### src/rtl/sat_pkg.sv
// Shared types and sizing for the unit-clause register and its picker.
package sat_pkg;
  localparam int W = 8;

  // Keeps the index at least one bit wide when there is a single variable.
  function automatic int vw_of(input int w);
    return (w <= 1) ? 1 : $clog2(w);
  endfunction

  localparam int VW = vw_of(W);

  typedef enum logic [2:0] {
    IDLE  = 3'd0,
    SCAN  = 3'd1,
    OFFER = 3'd2,
    CLEAR = 3'd3,
    DONE  = 3'd4
  } picker_state_t;
endpackage

### src/rtl/lsb_priority_enc.sv
// Find-first-set: index of the lowest set bit of req, plus an any-set flag.
module lsb_priority_enc #(
  parameter int W  = 8,
  parameter int VW = $clog2(W)
) (
  input  logic [W-1:0]  req,
  output logic [VW-1:0] idx,
  output logic          any
);
  // Walk from the top down so the lowest set bit is the one that sticks.
  always_comb begin
    idx = '0;
    any = 1'b0;
    for (int i = W - 1; i >= 0; i--) begin
      if (req[i]) begin
        idx = VW'(i);
        any = 1'b1;
      end
    end
  end
endmodule

### src/rtl/unit_clause_picker.sv
// Drains the unit-clause mask lowest index first: offers each unit variable with
// its forced value, clears it in the register, and pulses done once the mask is empty.
//   state | meaning
//   IDLE  | waiting for start
//   SCAN  | pick lowest pending variable, or finish if mask empty
//   OFFER | out_valid high, waiting for out_ready
//   CLEAR | one-cycle rw_en strobe to clear the accepted variable
//   DONE  | one-cycle done pulse
module unit_clause_picker
  import sat_pkg::*;
#(
  parameter int W  = sat_pkg::W,
  parameter int VW = vw_of(W)
) (
  input  logic          clk,
  input  logic          rst_n,
  input  logic          start,
  input  logic          abort,
  input  logic [W-1:0]  unit_clause,
  input  logic [W-1:0]  unit_pol,
  output logic          rw_en,
  output logic [VW-1:0] delete_var,
  output logic          out_valid,
  output logic [VW-1:0] out_var,
  output logic          out_val,
  input  logic          out_ready,
  output logic          busy,
  output logic          done,
  output logic [VW:0]   prop_cnt
);
  picker_state_t state_q, state_d;
  logic [VW-1:0] var_q;
  logic          val_q;
  logic [VW:0]   prop_cnt_q;
  logic [VW-1:0] enc_idx;
  logic          enc_any;

  lsb_priority_enc #(.W(W), .VW(VW)) u_enc (
    .req (unit_clause),
    .idx (enc_idx),
    .any (enc_any)
  );

  always_comb begin
    state_d = state_q;
    case (state_q)
      IDLE:    if (start) state_d = SCAN;
      SCAN:    state_d = enc_any ? OFFER : DONE;
      OFFER:   if (out_ready) state_d = CLEAR;
      CLEAR:   state_d = SCAN;
      DONE:    state_d = IDLE;
      default: state_d = IDLE;
    endcase
    if (abort) state_d = IDLE;
  end

  always_ff @(posedge clk or negedge rst_n) begin
    if (!rst_n) begin
      state_q    <= IDLE;
      var_q      <= '0;
      val_q      <= 1'b0;
      prop_cnt_q <= '0;
    end else begin
      state_q <= state_d;
      if (state_q == SCAN && enc_any && !abort) begin
        var_q <= enc_idx;
        val_q <= unit_pol[enc_idx];
      end
      if (state_q == IDLE && start && !abort) begin
        prop_cnt_q <= '0;
      end else if (state_q == OFFER && out_ready && !abort && prop_cnt_q != '1) begin
        prop_cnt_q <= prop_cnt_q + 1'b1;
      end
    end
  end

  // An abort landing in CLEAR suppresses the strobe so the pending bit survives.
  assign rw_en      = (state_q == CLEAR) && !abort;
  assign delete_var = var_q;
  assign out_valid  = (state_q == OFFER);
  assign out_var    = var_q;
  assign out_val    = val_q;
  assign busy       = (state_q != IDLE);
  assign done       = (state_q == DONE);
  assign prop_cnt   = prop_cnt_q;
endmodule

### config.mk
export PLATFORM = ihp-sg13g2
export DESIGN_NAME = unit_clause_picker
export DESIGN_NICKNAME = d
export VERILOG_FILES = /design/src/rtl/sat_pkg.sv /design/src/rtl/lsb_priority_enc.sv /design/src/rtl/unit_clause_picker.sv
export SDC_FILE = /design/constraint.sdc
export NUM_CORES = 1
export LEC_CHECK = 0
export BUFFER_PORTS_ARGS = -buffer_cell sg13g2_buf_1
export CAP_MARGIN = 20
export CELL_PAD_IN_SITES_DETAIL_PLACEMENT = 1
export CELL_PAD_IN_SITES_GLOBAL_PLACEMENT = 1
export CORE_AREA = 20 20 89 92
export DETAILED_ROUTE_END_ITERATION = 7
export DIE_AREA = 0 0 109 112
export PLACE_DENSITY_LB_ADDON = 0.05
export SLEW_MARGIN = 20
export SYNTH_ARGS = -nofsm -noshare
export SYNTH_HDL_FRONTEND = slang
export SYNTH_SLANG_ARGS = --single-unit
### constraint.sdc
create_clock -name clk -period 1.09 [get_ports clk]
set_input_delay 0.0545 -clock clk [delete_from_list [all_inputs] [get_ports clk]]
set_output_delay 0.0545 -clock clk [all_outputs]
set_load 0.01 [all_outputs]
==> results.ini, run 1 <==
[sta]
period_share_pct = 86.8
max_slew_margin_pct = 92.7
drv_fanout = 0
tightest_slew_ns = 0.183
rsz0062_at_grt = no
slew_violations = 0
finalHoldViolCount = 0
setup_viol = 0
holdWs_ns = 0.0796
period_minus_slack_ns = 0.946
tns_ns = 0
timing.fmax_mhz = 1060
fin_worst_skew_ns = 0.00307

[cells_and_area]
multi_input_area_sq_um = 640
area_growth_pct = 24.0
seqCellArea_sq_um = 539
instances_no_fill = 119
fillCellCount = 354
finalNetCount = 141
diodes = 0
final_common_cell = buf_1
drive_above_1_share_pct = 5.88
layout_common_cells = buf_1 (40), dfrbpq_1 (11), nor2_1 (8)

[synth]
syn_area_sq_mm = 0.00124
synth_warnings = 1
ys_seq_area_share_pct = 43.5
synthesis.nets = 100
netlist_instances = 79
synth-seq-cells = 11
avgSynthCellArea_sq_um = 15.7
yosysUniqueCellTypes = 23

[floorplan]
die-area_sq_mm = 0.0122
io_pins = 36
core-area_sq_mm = 0.00467
num_rows = 18
tap_cells = 0
die_w_um = 109
start_util_pct = 26.5
fp.dieH_um = 112

[clock_network]
htreeDepth = 1
cts.sinks = 11
cts_tree = built
cts_setup_buffers = 0
clock-root-buffer = buf_2
cts_resized = 0
clock_latency_ns = 0.16
cts_hold_buf = 0
clk_path_buf_depth = 2
numCtsBuffers = 3
clk_pin_slew_ns = 0.07

[hold_path]
holdCritPathClass = primary input to register
min_path_cells = 3

[global_route]
top_usage_layer = Metal2
grt_pass1_wl_mm = 4.59
use_metal4_pct = 0.0813
antenna_found_initial = 0
grt_pass1_vias = 729
use_metal2_pct = 8.90
grt_max_degree = 8
track_usage_pct = 3.41
gr-usage-metal3_pct = 5.20
overflow = 0

[power]
ir_drop_uv = 6570
power_density_mw_per_mm2 = 660
p_leak_nw = 190

[flow_run]
drv_cap = 0

[place]
placed_cells = 115
io_buffers = 35
hpwl_mm = 2.54
gp_congestion = 0.554

[drt]
drt_first_pass_iters = 4
viasPerCell = 5.53
ant_nets = 0
avgRoutedWirePerCell_um = 24.2
wl_mm = 2.88
first_iter_violations = 47
drcViolationCount = 0
dr_total_vias = 658

[worst_setup_path]
critPathRequiredTime_ns = 1.14
arrival_ns = 1.00
reg2reg_depth = 4
end_kind = register
path_max_fanout = 6
start_kind = register
crit_type = register to register

[status]
outcome = finished clean

per-layer routing:
layer   wire (um)  vias to the layer above
Metal5          0                        -
Metal3       1290                        7
Metal1          -                      360
Metal2       1540                      291
Metal4         44                        0
through the flow:
| stage | worst slack, ns | util [%] | instance area, sq um | power [W] |
|---|---|---|---|---|
| after floorplan | 0.157 | - | 1240 | 0.000789 |
| after global placement | 0.0597 | 32.1 | 1500 | 0.000890 |
| final | 0.144 | 32.9 | 1530 | 0.00101 |
| after CTS | 0.0782 | 32.8 | 1530 | 0.00103 |
| after global routing | 0.0300 | 32.9 | 1530 | 0.00107 |
| after detailed placement | 0.0495 | 32.1 | 1500 | 0.000891 |
state kept, by name (all words and copies together), names as in the netlist:
name	count
prop_cnt	4
state_q	3
delete_var	3
out_val	1
synthesized netlist by cell type (all sizes together):
master	count	area (sq um)
o21ai	6	54.4
or2	1	10.9
inv	6	32.7
nand2b	4	36.3
a21oi	3	27.2
nor3	4	36.3
nand3	4	36.3
a221oi	1	14.5
nor2	8	58.1
or4	1	14.5
nand2	6	47.2
nor4	1	21.8
buf	4	29.0
and4	1	14.5
dfrbpq	11	539
and3	1	12.7
nor2b	5	45.4
nand4	1	10.9
mux2	7	127
and2	2	18.1
a21o	1	12.7
mux4	1	38.1
final timing paths:
kind | startpoint | end | slack (ns)
max reg2reg | state_q[2] | prop_cnt[2] | 0.14
min in group asynchronous | rst_n | delete_var[1] | 0.20
min reg2reg | delete_var[2] | delete_var[2] | 0.31
min | start | state_q[0] | 0.08
max in group asynchronous | rst_n | delete_var[2] | 0.68
max | state_q[2] | prop_cnt[2] | 0.14
where the power goes:
| group | switching [W] | internal, W | total (W) |
|---|---|---|---|
| logic | 0.000105 | 0.000100 | 0.000205 |
| registers | 0.0000304 | 0.000632 | 0.000663 |
| clock network | 0.0000871 | 0.0000579 | 0.000145 |
critical path, stage by stage (launching register included):
cell and delay [ns]:
dfrbpq_1 0.21, nor2_1 0.11, and4_1 0.27, a21o_1 0.14, and3_1 0.11
layout make-up:
| class | instances | area share (%) |
|---|---|---|
| multi-input cells | 58 | 41.7 |
| flip-flops and latches | 11 | 35.1 |
| clock buffers | 3 | 1.77 |
| repair buffers | 40 | 18.9 |
| clock inverters | 1 | 0.355 |
| inverters | 6 | 2.13 |
kinds of logic after synthesis:
family	after synthesis	synth area share [%]
compound gates	11	8.80
buf+inv	10	4.99
flops	11	43.5
mux	8	13.3
simple gates	39	29.3
Note: power is estimated with default switching activity, not from simulation.
==> run 2: changes to the inputs <==
--- a/config.mk
+++ b/config.mk
@@ -5,7 +5,7 @@
 export SDC_FILE = /design/constraint.sdc
 export NUM_CORES = 1
 export LEC_CHECK = 0
-export BUFFER_PORTS_ARGS = -buffer_cell sg13g2_buf_1
+export BUFFER_PORTS_ARGS = -buffer_cell sg13g2_buf_4
 export CAP_MARGIN = 20
 export CELL_PAD_IN_SITES_DETAIL_PLACEMENT = 1
 export CELL_PAD_IN_SITES_GLOBAL_PLACEMENT = 1
@@ -13,7 +13,7 @@
 export DETAILED_ROUTE_END_ITERATION = 7
 export DIE_AREA = 0 0 109 112
 export PLACE_DENSITY_LB_ADDON = 0.05
-export SLEW_MARGIN = 20
+export SLEW_MARGIN = 40
 export SYNTH_ARGS = -nofsm -noshare
 export SYNTH_HDL_FRONTEND = slang
 export SYNTH_SLANG_ARGS = --single-unit
==> constraint.sdc (replaced) <==
create_clock -name clk -period 1.09 [get_ports clk]
set_input_delay 0.109 -clock clk [delete_from_list [all_inputs] [get_ports clk]]
set_output_delay 0.109 -clock clk [all_outputs]
set_load 0.01 [all_outputs]
==> run 2 against run 1 <==
Compared with the run above:
- first-iteration DRC count decreased by 49%
- hold slack improved by 0.041 ns
- cell area increased by 17%
- sequential share of layout area decreased by 5.0 points
- cell count unchanged
- non-clock buffer count unchanged
- clock skew decreased by 0.0017 ns
- sequential power about the same
- via count decreased by 0.91%
- critical path type unchanged
- critical endpoint is now out_val
==> results.ini, run 2 (same netlist as run 1, synthesis figures left out) <==
[status]
outcome = finished clean

[floorplan]
io_pins = 36
tap_cells = 0
start_util_pct = 26.5
die_w_um = 109
die-area_sq_mm = 0.0122
core-area_sq_mm = 0.00467
fp.dieH_um = 112
num_rows = 18

[worst_setup_path]
path_max_fanout = 4
start_kind = register
arrival_ns = 1.05
critPathRequiredTime_ns = 1.15
end_kind = register
crit_type = register to register

[flow_run]
drv_cap = 0

[sta]
drv_fanout = 0
setup_slack_ns = 0.101
period_share_pct = 90.7
finalHoldViolCount = 0
period_minus_slack_ns = 0.989
timing.fmax_mhz = 1010
max_slew_margin_pct = 92.1
fin_worst_skew_ns = 0.00140
tightest_slew_ns = 0.197
slew_violations = 0
rsz0062_at_grt = no
setup_viol = 0
tns_ns = 0

[clock_network]
cts_hold_buf = 0
cts_tree = built
clock_latency_ns = 0.17
htreeDepth = 1
clock-root-buffer = buf_2
cts_resized = 0
clk_path_buf_depth = 2
numCtsBuffers = 3
cts.sinks = 11
clk_pin_slew_ns = 0.07
cts_setup_buffers = 0

[power]
p_leak_nw = 180
power_density_mw_per_mm2 = 621
ir_drop_uv = 8000
finalPower_w = 0.00111

[place]
hpwl_mm = 2.63
preCtsSetupSlack_ns = 0.0191
gp_congestion = 0.563
io_buffers = 35

[global_route]
antenna_found_initial = 0
grt_pass1_wl_mm = 4.85
grt_pass1_vias = 757
grt_max_degree = 8
overflow = 0
track_usage_pct = 3.67

[drt]
dr_wl_metal3_mm = 1.41
dr_total_vias = 652
wl_metal4_um = 4
metal2_length_mm = 1.66
drcViolationCount = 0
ant_nets = 0
viasPerCell = 5.48
avgRoutedWirePerCell_um = 25.8
wl_mm = 3.07
drt_first_pass_iters = 4
first_iter_violations = 24

[cells_and_area]
layout_common_cells = buf_4 (35), dfrbpq_1 (11), nor2_1 (8)
finalCoreUtilization_pct = 38.3
diodes = 0
finalNetCount = 141
fillCellCount = 348
area_growth_pct = 44.6
largest_register_ff_count = 4
drive_above_1_share_pct = 35.3
final_common_cell = buf_4

[hold_path]
holdCritPathClass = primary input to register

run 2: changes by cell type in the layout (fill, tap and decap cells not counted):
cell   before  now
buf_1      40    5
buf_4       0   35
run 2: per-stage QoR:
step                      area [sq um]  std cells  hold WS [ns]
final                             1790        119         0.120
after detailed placement          1750        115         0.302
after CTS                         1790        119         0.109
after floorplan                   1240         79         0.206
after global placement            1750        115         0.290
after global routing              1790        119         0.114
run 2: critical path: stages, from the launching register on:
cell      delay (ns)
dfrbpq_1        0.21
nor2_1          0.12
nand2_1         0.11
nor2_1          0.14
nand2_2         0.13
mux2_1          0.16
run 2: layer usage:
| layer | GRT usage [%] | vias up | share of wire [%] |
|---|---|---|---|
| Metal4 | 0 | 0 | 0.13 |
| Metal3 | 5.87 | 2 | 46 |
| Metal1 | - | 358 | - |
| Metal2 | 9.31 | 292 | 54 |
| Metal5 | 0 | - | 0 |
run 2: cell type report:
type                            count  area (sq um)  area share [%]
Clock buffer                        3          27.2            1.52
Clock inverter                      1          5.44           0.304
Inverter                            6          32.7            1.83
Multi-Input combinational cell     58           640            35.8
Sequential cell                    11           539            30.1
Timing Repair Buffer               40           544            30.4
run 2: path summary, 6_finish.rpt:
path,startpoint,endpoint,slack (ns),depth (start not counted)
worst max-delay path,state_q[2],out_val,0.10,5
worst min-delay path,start,state_q[0],0.12,3
worst max register to register,state_q[2],out_val,0.10,5
worst min register to register,delete_var[2],delete_var[2],0.31,2
max in group asynchronous,rst_n,prop_cnt[0],0.69,2
min in group asynchronous,rst_n,prop_cnt[1],0.14,1
run 2: power by group:
part | internal (W) | switching (W)
registers | 0.000633 | 0.0000325
logic | 0.000188 | 0.000110
clock network | 0.0000579 | 0.0000895
total | 0.000879 | 0.000232
==> run 3: changes to the inputs <==
--- a/config.mk
+++ b/config.mk
@@ -10,9 +10,11 @@
 export CELL_PAD_IN_SITES_DETAIL_PLACEMENT = 1
 export CELL_PAD_IN_SITES_GLOBAL_PLACEMENT = 1
 export CORE_AREA = 20 20 89 92
+export CTS_BUF_LIST = sg13g2_buf_16
 export DETAILED_ROUTE_END_ITERATION = 7
 export DIE_AREA = 0 0 109 112
 export PLACE_DENSITY_LB_ADDON = 0.05
+export REMOVE_ABC_BUFFERS = 1
 export SLEW_MARGIN = 40
 export SYNTH_ARGS = -nofsm -noshare
 export SYNTH_HDL_FRONTEND = slang
==> run 3 against run 2 <==
Compared with the run above:
- combinational power barely moved
- global-route usage shrank 0.11 points
- critical endpoint is now prop_cnt[2]
- cell count unchanged
- setup slack better by 0.032 ns
- fmax increased by 3.4%
- highest routed layer is now Metal3
- register-to-register slack improved by 0.03 ns
- sequential cell count is the same
- cell area is 6.3% higher
- routed wire length decreased by 2.3%
- sequential power up 1%
==> results.ini, run 3 (same netlist as run 1, synthesis figures left out) <==
[worst_setup_path]
critPathRequiredTime_ns = 1.09
start_kind = register
reg2reg_depth = 4
r2r-end = prop_cnt[2]
ff2ff_setup_slack_ns = 0.13
arrival_ns = 0.96
end_kind = register
path_max_fanout = 6
r2r-start = state_q[2]
crit_type = register to register

[floorplan]
num_rows = 18
start_util_pct = 26.5
die_w_um = 109
core-area_sq_mm = 0.00467
fp.dieH_um = 112
tap_cells = 0
die-area_sq_mm = 0.0122
io_pins = 36

[drt]
wl_mm = 3.00
drt_first_pass_iters = 3
ant_nets = 0
drcViolationCount = 0
dr_wl_metal3_mm = 1.49
metal2_length_mm = 1.51
first_iter_violations = 20
avgRoutedWirePerCell_um = 25.2
dr_total_vias = 669
viasPerCell = 5.62
wl_metal4_um = 0

[power]
power.switching_w = 0.000266
p_sw_share_pct = 17.7
power_density_mw_per_mm2 = 787
p_clk_share_pct = 34.9
p_seq_share_pct = 45.0
ir_drop_uv = 1890
p_leak_nw = 177
intPower_w = 0.00123
comb_power_share_pct = 20.1

[sta]
setup_viol = 0
period_share_pct = 87.7
fin_worst_skew_ns = 0.000465
tns_ns = 0
period_minus_slack_ns = 0.956
max_slew_margin_pct = 91.2
tightest_slew_ns = 0.220
finalHoldViolCount = 0
drv_fanout = 0
timing.fmax_mhz = 1050
rsz0062_at_grt = no
slew_violations = 0

[global_route]
track_usage_pct = 3.56
grt_pass1_vias = 724
antenna_found_initial = 0
grt_pass1_wl_mm = 4.72
grt_max_degree = 8
overflow = 0

[cells_and_area]
drive_above_1_share_pct = 36.1
instances_no_fill = 119
area_growth_pct = 53.7
final_common_cell = buf_4
finalCoreUtilization_pct = 40.7
largest_register_ff_count = 4
diodes = 0
layout_common_cells = buf_4 (35), dfrbpq_1 (11), nor2_1 (7), inv_1 (7), mux2_1 (7)
finalNetCount = 141

[hold_path]
holdCritPathClass = primary input to asynchronous set/reset pin

[clock_network]
cts_setup_buffers = 0
cts_tree = built
clock-root-buffer = buf_16
numCtsBuffers = 3
cts.sinks = 11
clk_path_buf_depth = 2
clock_latency_ns = 0.12
htreeDepth = 1
clk_pin_slew_ns = 0.02
cts_resized = 0
cts_hold_buf = 0

[place]
gp_congestion = 0.554
placed_cells = 115
io_buffers = 35
hpwl_mm = 2.61

[flow_run]
drv_cap = 0

[status]
outcome = finished clean

-- run 3: cell count changes in the layout (fill, tap and decap cells not counted) --
cell    delta
buf_16     +3
buf_2      -3
nor2_1     -1
nor2_2     +1
-- run 3: worst max path at each step --
| stage | start | slack [ns] | depth (start not counted) | to |
|---|---|---|---|---|
| floorplan | unit_clause[5] | 0.12 | 5 | out_val |
| global placement | unit_clause[5] | 0.05 | 6 | out_val |
| detailed placement | unit_clause[5] | 0.03 | 6 | out_val |
| CTS | state_q[2] | 0.03 | 5 | delete_var[1] |
| global route | state_q[2] | 0.05 | 4 | prop_cnt[2] |
| finish | state_q[2] | 0.13 | 4 | prop_cnt[2] |
-- run 3: power groups by stage --
| stage | Clock (W) | Sequential (W) | Combinational, W |
|---|---|---|---|
| 3_5_place_dp | 0 | 0.000680 | 0.000307 |
| 5_1_grt | 0.000549 | 0.000683 | 0.000324 |
| 3_3_place_gp | 0 | 0.000678 | 0.000304 |
| 6_report | 0.000523 | 0.000674 | 0.000300 |
| 4_1_cts | 0.000533 | 0.000677 | 0.000307 |
| 2_1_floorplan | 0 | 0.000692 | 0.0000847 |
-- run 3: per-layer routing --
layer	up-vias	GRT usage [%]	share of wire, %
Metal1	361	-	-
Metal2	308	8.54	50
Metal3	0	6.04	50
Metal4	0	0	0
Metal5	-	0	0
-- run 3: critical path, cell delays in order, from the launching register on --
cell and delay [ns]:
dfrbpq_1 0.19, nor2_1 0.13, and4_1 0.27, a21o_1 0.14, and3_1 0.11
-- run 3: through the flow --
stage	worst slack [ns]	power (W)	hold WS (ns)	cell area, sq um
finish	0.134	0.00150	0.183	1900
CTS	0.0347	0.00152	0.181	1890
floorplan	0.124	0.000776	0.206	1210
detailed placement	0.0303	0.000987	0.307	1750
global route	0.0541	0.00156	0.184	1900
global placement	0.0474	0.000982	0.290	1750
-- run 3: cell type report --
cell class                      count  area (sq um)
Clock buffer                        3           136
Clock inverter                      1          5.44
Fill cell                         335          2770
Inverter                            6          32.7
Multi-Input combinational cell     58           644
Sequential cell                    11           539
Timing Repair Buffer               40           544
